## src/rtl/mod_chain_counter.sv

```systemverilog
// Cascadable modulo-N up/down counter of DIGITS digits, each W bits wide.
// Optional lap register enabled by defining MOD_CHAIN_COUNTER_LAP_EN.
module mod_chain_counter #(
  parameter int N      = 10,
  parameter int W      = 4,
  parameter int DIGITS = 3
) (
  input  logic                  clk,
  input  logic                  clr,
  input  logic                  ci,
  input  logic                  dir,
  input  logic                  ld,
  input  logic [DIGITS*W-1:0]   d,
  output logic [DIGITS*W-1:0]   q,
  output logic                  co,
  output logic                  tc
`ifdef MOD_CHAIN_COUNTER_LAP_EN
  , input  logic                lap
  , output logic [DIGITS*W-1:0] lap_q
`endif
);

  localparam logic [W-1:0] MAX   = W'(N - 1);
  localparam logic [W:0]   N_EXT = (W + 1)'(N);

  // Declaration initialisers give the zero power-up state before any clr.
  logic [DIGITS-1:0][W-1:0] cnt = '0;
  logic [DIGITS-1:0][W-1:0] cnt_step;
  logic [DIGITS-1:0][W-1:0] load_val;
  logic [DIGITS-1:0][W-1:0] d_dig;
  logic                     all_end;

  assign d_dig = d;

  always_comb begin
    logic en;
    // NOTE: every variable gets a default first so no path leaves it unassigned (no latch).
    cnt_step = cnt;
    load_val = '0;
    // NOTE: blocking '=' here is intentional; en ripples digit to digit within one evaluation.
    en       = 1'b1;
    for (int k = 0; k < DIGITS; k++) begin
      if (en) begin
        if (dir) cnt_step[k] = (cnt[k] == '0)  ? MAX : cnt[k] - W'(1);
        else     cnt_step[k] = (cnt[k] == MAX) ? '0  : cnt[k] + W'(1);
      end
      en = en & (dir ? (cnt[k] == '0) : (cnt[k] == MAX));
      // Out-of-range load digits collapse to zero so q never shows an illegal digit.
      load_val[k] = ({1'b0, d_dig[k]} >= N_EXT) ? '0 : d_dig[k];
    end
    all_end = en;
  end

  // NOTE: sequential state uses non-blocking '<=' so all registers update from pre-edge values.
  always_ff @(posedge clk) begin
    if (clr)     cnt <= '0;
    else if (ld) cnt <= load_val;
    else if (ci) cnt <= cnt_step;
  end

  assign q  = cnt;
  assign tc = all_end;
  assign co = ci & all_end & ~clr & ~ld;

`ifdef MOD_CHAIN_COUNTER_LAP_EN
  logic [DIGITS*W-1:0] lap_r = '0;

  always_ff @(posedge clk) begin
    if (clr)      lap_r <= '0;
    else if (lap) lap_r <= cnt;
  end

  assign lap_q = lap_r;
`endif

endmodule
```

## config.mk

```make
export PLATFORM = asap7
export DESIGN_NAME = mod_chain_counter
export DESIGN_NICKNAME = d
export VERILOG_FILES = /design/src/rtl/mod_chain_counter.sv
export SDC_FILE = /design/constraint.sdc
export NUM_CORES = 1
export LEC_CHECK = 0
export BUFFER_PORTS_ARGS = -buffer_cell BUFx2_ASAP7_75t_R
export CAP_MARGIN = 30
export CORE_MARGIN = 0.5
export CORE_UTILIZATION = 60
export CORNER = BC
export DETAILED_ROUTE_END_ITERATION = 8
export PLACE_DENSITY = 0.95
export SLEW_MARGIN = 20
export SYNTH_ARGS = -nofsm -noshare
export SYNTH_HDL_FRONTEND = slang
export SYNTH_SLANG_ARGS = --single-unit
```

## constraint.sdc

```tcl
# times in ps, capacitances in fF
create_clock -name clk -period 288 [get_ports clk]
set_input_delay 57.6 -clock clk [delete_from_list [all_inputs] [get_ports clk]]
set_output_delay 57.6 -clock clk [all_outputs]
set_load 3 [all_outputs]
```

## asap7_excerpts/config.mk

```make
# Excerpt of asap7/config.mk
# A value set with ?= is a default, which the design's own settings replace.
export DONT_USE_CELLS          = *x1p*_ASAP7* *xp*_ASAP7*
export DONT_USE_CELLS          += SDF* ICG*
export MIN_ROUTING_LAYER       ?= M2
export MIN_CLK_ROUTING_LAYER   ?= M4
export MAX_ROUTING_LAYER       ?= M7
```

## asap7_excerpts/tech.lef

```lef
# Excerpt of asap7/lef/asap7_tech_1x_201209.lef
LAYER M1
  TYPE ROUTING ;
  DIRECTION VERTICAL ;
  PITCH 0.036 ;
  WIDTH 0.018 ;
END M1
LAYER M2
  TYPE ROUTING ;
  DIRECTION HORIZONTAL ;
  WIDTH 0.018 ;
  PITCH 0.045 0.036 ;
END M2
LAYER M3
  TYPE ROUTING ;
  DIRECTION VERTICAL ;
  PITCH 0.036 ;
  WIDTH 0.018 ;
END M3
LAYER M4
  TYPE ROUTING ;
  DIRECTION HORIZONTAL ;
  PITCH 0.048 ;
  WIDTH 0.024 ;
END M4
LAYER M5
  TYPE ROUTING ;
  DIRECTION VERTICAL ;
  PITCH 0.048 ;
  WIDTH 0.024 ;
END M5
LAYER M6
  TYPE ROUTING ;
  DIRECTION HORIZONTAL ;
  PITCH 0.064 ;
  WIDTH 0.032 ;
END M6
LAYER M7
  TYPE ROUTING ;
  DIRECTION VERTICAL ;
  PITCH 0.064 ;
  WIDTH 0.032 ;
  TYPE ROUTING ;
  DIRECTION VERTICAL ;
END M7
# Excerpt of asap7/lef/asap7sc7p5t_28_R_1x_220121a.lef
SITE asap7sc7p5t
  CLASS CORE ;
  SIZE 0.054 BY 0.270 ;
END asap7sc7p5t
```

## asap7_excerpts/setRC.tcl

```tcl
# Excerpt of asap7/setRC.tcl
# Resistance in kohm and capacitance in fF, per um of wire. Final timing uses extracted values instead.
set_layer_rc -layer M2 -resistance 4.62311E-02 -capacitance 1.84542E-01
set_layer_rc -layer M3 -resistance 3.63251E-02 -capacitance 1.53955E-01
set_layer_rc -layer M4 -resistance 2.03083E-02 -capacitance 1.89434E-01
set_layer_rc -layer M5 -resistance 1.93005E-02 -capacitance 1.71593E-01
set_layer_rc -layer M6 -resistance 1.18619E-02 -capacitance 1.76146E-01
set_layer_rc -layer M7 -resistance 1.25311E-02 -capacitance 1.47030E-01
set_wire_rc -signal -resistance 3.23151E-02 -capacitance 1.73323E-01
set_wire_rc -clock -resistance 5.13971E-02 -capacitance 1.44549E-01
```

## asap7_excerpts/cells.lib

```liberty
/* Excerpt of the cell library that the flow read, with its values unchanged. Cells: for some kinds
   of gate, the type with the most instances after synthesis. It also covers part of the worst setup
   path after synthesis. Some of that path's arcs have their delay table, in full. Units and nominal
   conditions, the same in each file, are given once. Everything else is left out. */
/* asap7/lib/NLDM/asap7sc7p5t_AO_RVT_FF_nldm_211120.lib.gz */
library (asap7sc7p5t_AO_RVT_FF_nldm_211120) {
  delay_model : table_lookup;
  capacitive_load_unit (1,ff);
  leakage_power_unit : "1pW";
  time_unit : "1ps";
  voltage_unit : "1V";
  input_threshold_pct_fall : 50;
  input_threshold_pct_rise : 50;
  nom_temperature : 0;
  nom_voltage : 0.77;
  output_threshold_pct_fall : 50;
  output_threshold_pct_rise : 50;
  slew_lower_threshold_pct_fall : 10;
  slew_lower_threshold_pct_rise : 10;
  slew_upper_threshold_pct_fall : 90;
  slew_upper_threshold_pct_rise : 90;
  operating_conditions (PVT_0P77V_0C) {
    process : 1;
    temperature : 0;
    voltage : 0.77;
  }
  cell (AO21x1_ASAP7_75t_R) {
    area : 0.08748;
    leakage_power () {
      value : 82.0151;
    }
    pin (Y) {
      direction : output;
      function : "(A1 * A2) + (B)";
    }
    pin (A1) {
      direction : input;
      capacitance : 0.620008;
    }
    pin (A2) {
      direction : input;
      capacitance : 0.634173;
    }
    pin (B) {
      direction : input;
      capacitance : 0.634463;
    }
  }
}
/* asap7/lib/NLDM/asap7sc7p5t_INVBUF_RVT_FF_nldm_220122.lib.gz */
library (asap7sc7p5t_INVBUF_RVT_FF_nldm_211120) {
  lu_table_template (delay_template_7x7_x1) {
    variable_1 : input_net_transition;
    variable_2 : total_output_net_capacitance;
  }
  cell (BUFx12f_ASAP7_75t_R) {
    area : 0.26244;
    pin (Y) {
      direction : output;
      function : "A";
      timing () {
        related_pin : "A";
        timing_sense : positive_unate;
        timing_type : combinational;
        cell_fall (delay_template_7x7_x1) {
          index_1 ("5, 10, 20, 40, 80, 160, 320");
          index_2 ("5.76, 11.52, 23.04, 46.08, 92.16, 184.32, 368.64");
          values ( \
            "12.252, 13.9989, 16.9135, 22.1278, 31.9075, 51.2091, 89.6831", \
            "13.8548, 15.603, 18.5397, 23.7199, 33.5404, 52.8436, 91.3182", \
            "16.8647, 18.6264, 21.5805, 26.7748, 36.5894, 55.8234, 94.3049", \
            "21.2243, 23.0763, 26.1282, 31.413, 41.3017, 60.529, 99.0054", \
            "27.3667, 29.3252, 32.5475, 37.9913, 47.9343, 67.343, 105.668", \
            "35.987, 38.1467, 41.6004, 47.2449, 57.2506, 76.5994, 115.15", \
            "48.4865, 50.9096, 54.6943, 60.816, 71.0482, 90.4158, 128.824" \
          );
        }
      }
    }
    pin (A) {
      direction : input;
      capacitance : 2.60175;
    }
  }
  cell (INVx1_ASAP7_75t_R) {
    area : 0.04374;
    leakage_power () {
      value : 32.6162;
    }
    pin (Y) {
      direction : output;
      function : "!A";
    }
    pin (A) {
      direction : input;
      capacitance : 0.683716;
    }
  }
}
/* asap7/lib/NLDM/asap7sc7p5t_OA_RVT_FF_nldm_211120.lib.gz */
library (asap7sc7p5t_OA_RVT_FF_nldm_211120) {
  cell (OA211x2_ASAP7_75t_R) {
    area : 0.11664;
    leakage_power () {
      value : 109.87;
    }
    pin (Y) {
      direction : output;
      function : "(A1 * B * C) + (A2 * B * C)";
    }
    pin (A1) {
      direction : input;
      capacitance : 0.541166;
    }
    pin (A2) {
      direction : input;
      capacitance : 0.570419;
    }
    pin (B) {
      direction : input;
      capacitance : 0.437017;
    }
    pin (C) {
      direction : input;
      capacitance : 0.447261;
    }
  }
}
/* asap7/lib/NLDM/asap7sc7p5t_SIMPLE_RVT_FF_nldm_211120.lib.gz */
library (asap7sc7p5t_SIMPLE_RVT_FF_nldm_250407) {
  lu_table_template (delay_template_7x7) {
    variable_1 : input_net_transition;
    variable_2 : total_output_net_capacitance;
  }
  cell (AND5x2_ASAP7_75t_R) {
    area : 0.2916;
    pin (Y) {
      direction : output;
      function : "(A * B * C * D * E)";
      timing () {
        related_pin : "C";
        timing_sense : positive_unate;
        timing_type : combinational;
        cell_rise (delay_template_7x7) {
          index_1 ("5, 10, 20, 40, 80, 160, 320");
          index_2 ("5.76, 11.52, 23.04, 46.08, 92.16, 184.32, 368.64");
          values ( \
            "34.4806, 43.5791, 59.7537, 90.4717, 151.283, 272.736, 515.568", \
            "35.4677, 44.536, 60.7113, 91.4554, 152.268, 273.749, 516.56", \
            "37.1542, 46.2272, 62.4061, 93.153, 153.97, 275.426, 518.256", \
            "39.9839, 49.1504, 65.3642, 96.1406, 156.937, 278.432, 521.236", \
            "43.9244, 53.265, 69.7512, 100.679, 161.514, 283.003, 525.853", \
            "49.1609, 58.61, 75.1401, 106.259, 167.438, 288.902, 531.769", \
            "55.1589, 64.9451, 81.7154, 112.847, 174.01, 295.934, 538.833" \
          );
        }
      }
    }
    pin (A) {
      direction : input;
      capacitance : 1.08663;
    }
    pin (B) {
      direction : input;
      capacitance : 1.0386;
    }
    pin (C) {
      direction : input;
      capacitance : 1.07039;
    }
    pin (D) {
      direction : input;
      capacitance : 1.03709;
    }
    pin (E) {
      direction : input;
      capacitance : 1.02537;
    }
  }
  cell (OR3x1_ASAP7_75t_R) {
    area : 0.08748;
    pin (Y) {
      direction : output;
      function : "(A) + (B) + (C)";
      timing () {
        related_pin : "C";
        timing_sense : positive_unate;
        timing_type : combinational;
        cell_fall (delay_template_7x7) {
          index_1 ("5, 10, 20, 40, 80, 160, 320");
          index_2 ("0.72, 1.44, 2.88, 5.76, 11.52, 23.04, 46.08");
          values ( \
            "19.7481, 22.3152, 26.5745, 33.9556, 47.627, 74.3527, 127.546", \
            "20.6325, 23.1986, 27.4568, 34.8433, 48.5186, 75.2448, 128.466", \
            "22.3352, 24.8895, 29.1497, 36.5426, 50.231, 76.9363, 130.167", \
            "24.8863, 27.5249, 31.9081, 39.4055, 53.1461, 79.8719, 133.097", \
            "28.8688, 31.6153, 36.1276, 43.787, 57.6517, 84.5071, 137.781", \
            "35.5537, 38.5003, 43.2339, 51.0964, 65.1403, 92.0723, 145.468", \
            "46.9844, 50.262, 55.4162, 63.687, 78.1133, 105.19, 158.615" \
          );
        }
      }
    }
    pin (A) {
      direction : input;
      capacitance : 0.653695;
    }
    pin (B) {
      direction : input;
      capacitance : 0.613187;
    }
    pin (C) {
      direction : input;
      capacitance : 0.646268;
    }
  }
}
/* asap7/lib/NLDM/asap7sc7p5t_SEQ_RVT_FF_nldm_220123.lib */
library (asap7sc7p5t_SEQ_RVT_FF_nldm_220123) {
  cell (DFFHQNx1_ASAP7_75t_R) {
    area : 0.2916;
    leakage_power () {
      value : 150.698;
    }
    pin (QN) {
      direction : output;
      function : "IQN";
    }
    pin (CLK) {
      direction : input;
      capacitance : 0.52201;
    }
    pin (D) {
      direction : input;
      capacitance : 0.62135;
    }
    ff (IQN,IQNN) {
      clocked_on : "CLK";
      next_state : "!D";
    }
  }
}
```

Yosys cells after proc, flatten, opt, wreduce, memory -nomap -nowiden. Index checks and enable logic that the tools add are counted.

Word-level logic and storage cells: 49. Output and inout port bits: 14. Register bits after elaboration: 12. Input port bits: 17.

Reduce and logical (&&, ||, !) cells: 8. Muxes and demuxes: 19. Add/sub/neg operators: 6. Order comparisons: 3. Eq/ne operators: 3. Bitwise gates (word level): 7.

Operators with widths (number): $mux W4 (14); $mux W12 (2); $add A4 B1 Y4 const B (3); $eq A4 B4 Y1 const B (3); $ge A4 B4 Y1 const B (3); $logic_not A4 Y1 (3); $sub A4 B1 Y4 const B (3); $reduce_bool A2 Y1 (3); $and A1 B1 Y1 (5); $reduce_and A2 Y1 (2); $mux W1 (3); $not A1 Y1 (2).

Logic depth before layout (Yosys ltp).
Depth after elaboration: 7. Mapped depth: 6. Gate-level depth less buffers: 5.

Worst setup path after synthesis. Ideal clock, no wire load.

Kind: input to output. From: input dir. To: output co. Arrival: 169.2 ps. Path slack: 61.2 ps. Cell stages on the path: 5. Data required time: 230.4 ps. Path buffers: 1. Cell sequence: BUFx12f > OR3x1 > AOI21x1 > AND5x2 > AND4x1.

Longest elaborated chain between the ends: 6. Elaborated cells on any way between the ends: 8. Classes of those cells: mux (3); bitwise (5).

RTL lines: start: declaration (line 11) `input logic dir,`; $mux W1 (line 47) `en = en & (dir ? (cnt[k] == '0) : (cnt[k] == MAX));`; $and A1 B1 Y1 (line 47); $and A1 B1 Y1 * (line 47); named net tc (line 16) `output logic tc`; $and A1 B1 Y1 * (3 in series) (line 63) `assign co = ci & all_end & ~clr & ~ld;`; end: declaration (line 15) `output logic co,`.

Mark *: on every way through the listed nets, which the timed path passes. The rest lies on a longest branch.

Worst setup path in the final report.
From: register cnt (netlist bit q[0]). To: output co.

Longest elaborated chain between the ends: 7. Elaborated cells on any way between the ends: 8. Classes of those cells: eq/ne (1); mux (1); bitwise (5); reduce/logical (1).

RTL lines: start: declaration (line 27) `logic [DIGITS-1:0][W-1:0] cnt = '0;`; start signal: assignment (line 57) `else if (ld) cnt <= load_val;`; start signal: assignment (line 58) `else if (ci) cnt <= cnt_step;`; $eq A4 B4 Y1 or $logic_not A4 Y1 (tied branches) (line 47); $mux W1 * (line 47); $and A1 B1 Y1 * (2 in series) (line 47); $and A1 B1 Y1 * (3 in series) (line 63).

Mark *: on every way between the ends. The rest lies on a longest branch, timed or not.

The excerpt's cells in the synthesized netlist.
Instances and area: INVx1 (number 21, total area 0.919 um^2); AO21x1 (number 15, total area 1.312 um^2); OA211x2 (number 13, total area 1.516 um^2); DFFHQNx1 (number 12, total area 3.499 um^2); OR3x1 (number 8, total area 0.700 um^2); AND5x2 (number 1, total area 0.292 um^2); BUFx12f (number 1, total area 0.262 um^2); types not in the excerpt (23) (number 97, total area 10.337 um^2); all cells (number 168, total area 18.837 um^2).

Worst setup path after synthesis, arc by arc. Ideal clock, no wire load.

Kind: input to output. Arrival at the input port: 57.6 ps.

Arcs: BUFx12f (timing arc A to Y, edges fall to fall, input transition 0.0 ps, fanout 10, load capacitance 10.17 fF, arc delay 12.0 ps); OR3x1 (timing arc C to Y, edges fall to fall, input transition 8.7 ps, fanout 1, load capacitance 1.09 fF, arc delay 21.7 ps); AOI21x1 (timing arc A2 to Y, edges fall to rise, input transition 10.5 ps, fanout 3, load capacitance 2.34 fF, arc delay 13.1 ps); AND5x2 (timing arc C to Y, edges rise to rise, input transition 19.7 ps, fanout 2, load capacitance 3.63 fF, arc delay 33.8 ps); AND4x1 (timing arc D to Y, edges rise to rise, input transition 18.6 ps, fanout 1, load capacitance 3.00 fF, arc delay 31.1 ps).

Arrival: 169.2 ps. Data required time: 230.4 ps. Path slack: 61.2 ps.

==> reports/results.ini <==
[status]
outcome=completed

[grt]
first_global_vias=1505
grt_max_degree=19
grt_pass1_wl_um=636
grt-ovfl-total=0
grt_usage=0.1150

[timing]
maxSlewHeadroom=0.7764
final.setup_skew_ps=2.251
min_period_ps=281.5
maxSlewViolCount=0
hold_violations=0
holdWs_ps=38.65
setup-tns-final_ps=0
max_freq_mhz=3553
post-route-period-util=0.9774
rsz0062_at_grt=no
worst_pin_slew_ps=71.56
setup_viol=0

[route]
wl_m2_um=134
m3_wirelength_um=216
wl_m4_um=40
maxUsedRoutingLayer=M5
routedWlPerCell_um=1.752
vias=1687
firstDrtPassIters=3
drc=0
ant_nets=0
drt-total-wl_um=403
first_iter_violations=49
viasPerCell=7.335

[floorplanning]
io_pins=31
die_area_um2=43.60
rows=20
initial_core_util=0.6272
die_w_um=6.603
die_y_um=6.603
core_um2=30.03

[synth]
synth_seq_cells=12
ys_warn_count=1
synthDistinctLibCells=30
synthesis.area_um2=18.84
syn_area_per_cell_um2=0.1121
synthCells=168
synth_nets=185
yosysSeqAreaShare=0.1858

[cells_and_area]
nNetsFinal=208
diodes=0
largest_register_ffs=12
fillers=153
area.sequential_um2=3.499
drive_above_1_share=0.4211
multi_input_area_um2=12.66
finish.utilization=0.7087
area_delta_synth_final_pct=13.01

[worst_setup_path]
crit_required_ps=230
setup.worst_path.start=q[0]
r2r_setup_slack_ps=96
crit_path_end_kind=output port
path_class=reg -> out
crit_arrival_ps=224
r2r-start=q[0]
critical_path_peak_fanout=8
cp-start-kind=register

[clocking]
ctsHoldBuffers=0
cts.sinks=12
cts_resized=0
cts_buffers=3
htreeDepth=1
cts_setup_buffers=0
worstSkewPairLatency_ps=31
cts_root_buf=BUFx2
cts_buffer_depth=2
path_clk_slew_ps=19
cts_tree=built

[min_path]
hold_class=in -> reg
worstHoldStart=clr

[power]
power_density_nw_per_um2=9739
switching_share=0.3596
p_int_w=0.0001327
clockPowerShare=0.223
p_switching_w=0.00007455
peakVddDrop_uv=4625
seq_power_share=0.381
p_comb_frac=0.396
leakage_nw=12.97

[placement]
gp_congestion=0.5240
post-dp-hpwl_um=302.3
numPortBuffers=30

[run]
cap_viol_max_count=0

layer usage:
metal | GRT usage | vias up
M7 | 0 | -
M5 | 0.02321 | 0
M6 | 0 | 0
M2 | 0.2484 | 906
M1 | - | 633
M4 | 0.02360 | 25
M3 | 0.2577 | 123
worst paths after layout:
path,endpoint,cells past startpoint
worst max-delay path,co,5
worst min-delay path,q[7],2
worst min register to register,q[11],2
worst max register to register,q[9],5
stage by stage:
stage | cell area, um2 | power [W] | std cells | setup slack [ps]
finish | 21.29 | 0.0002073 | 230 | 6.513
global route | 21.29 | 0.0002115 | 230 | 4.219
CTS | 21.29 | 0.0002061 | 230 | 9.366
detailed placement | 20.95 | 0.0001622 | 226 | 27.45
global placement | 20.95 | 0.0001602 | 226 | 30.05
floorplan | 18.84 | 0.0001509 | 168 | 61.16
cells by family (layout without fill, tap and decap cells):
kind of cell | after synthesis | after routing | synth area share
AOI/OAI and AO/OA | 55 | 55 | 0.3142
and+or+nand+nor | 54 | 54 | 0.2895
buffers and inverters | 39 | 61 | 0.1424
DFF | 12 | 12 | 0.1858
xor gates and xnor gates | 8 | 8 | 0.06811
cell type report:
class | count | share of cell area
clock buffer | 4 | 0.01575
inverter | 21 | 0.04315
multi-input combinational | 117 | 0.5945
sequential | 12 | 0.1644
tap | 40 | 0.05479
timing repair buffer | 36 | 0.1274
worst max-delay path, cell delays in order (launching register included):
cell and delay, ps:
DFFHQNx1 66, AND3x1 32, OA211x2 24, AND5x2 30, AND4x1 22, BUFx2 17
cell usage after synthesis:
master	instances	area, um2
NAND2x1	5	0.4374
OR2x2	1	0.08748
OR4x1	3	0.3062
BUFx3	2	0.1750
AND3x1	12	1.050
NOR3x2	1	0.2916
AOI211x1	1	0.1750
AOI21x1	6	0.6998
XNOR2x2	6	0.9623
NOR2x1	10	0.8748
OA211x2	13	1.516
XOR2x2	2	0.3208
BUFx6f	2	0.2916
OR3x1	8	0.6998
OAI21x1	3	0.3499
AO32x1	2	0.2333
BUFx4f	2	0.2333
BUFx12f	1	0.2624
BUFx2	11	0.8019
NOR3x1	1	0.1604
OA21x2	12	1.225
AOI221x1	1	0.2041
NAND3x1	1	0.1604
AO21x1	15	1.312
DFFHQNx1	12	3.499
AO21x2	2	0.2041
AND2x2	2	0.1750
AND4x1	9	0.9185
INVx1	21	0.9185
AND5x2	1	0.2916
cell usage in the layout, fill, tap and decap left out, types with 5 or more instances in the layout:
master    synthesis  layout
AND3x1           12      12
AND4x1            9       9
AO21x1           15      15
AOI21x1           6       6
BUFx2            11      33
BUFx3             2       6
DFFHQNx1         12      12
INVx1            21      21
NAND2x1           5       5
NOR2x1           10      10
OA211x2          13      13
OA21x2           12      12
OR3x1             8       8
XNOR2x2           6       6
power by group through the flow:
stage	sequential, W	clock (W)	combinational, W
after global placement	0.0000804	0	0.0000797
after CTS	0.0000788	0.0000457	0.0000816
after global routing	0.0000791	0.0000480	0.0000844
after detailed placement	0.0000809	0	0.0000813
after floorplan	0.0000732	0	0.0000777
final	0.0000789	0.0000463	0.0000821
Power figures use the tool's default switching activity.
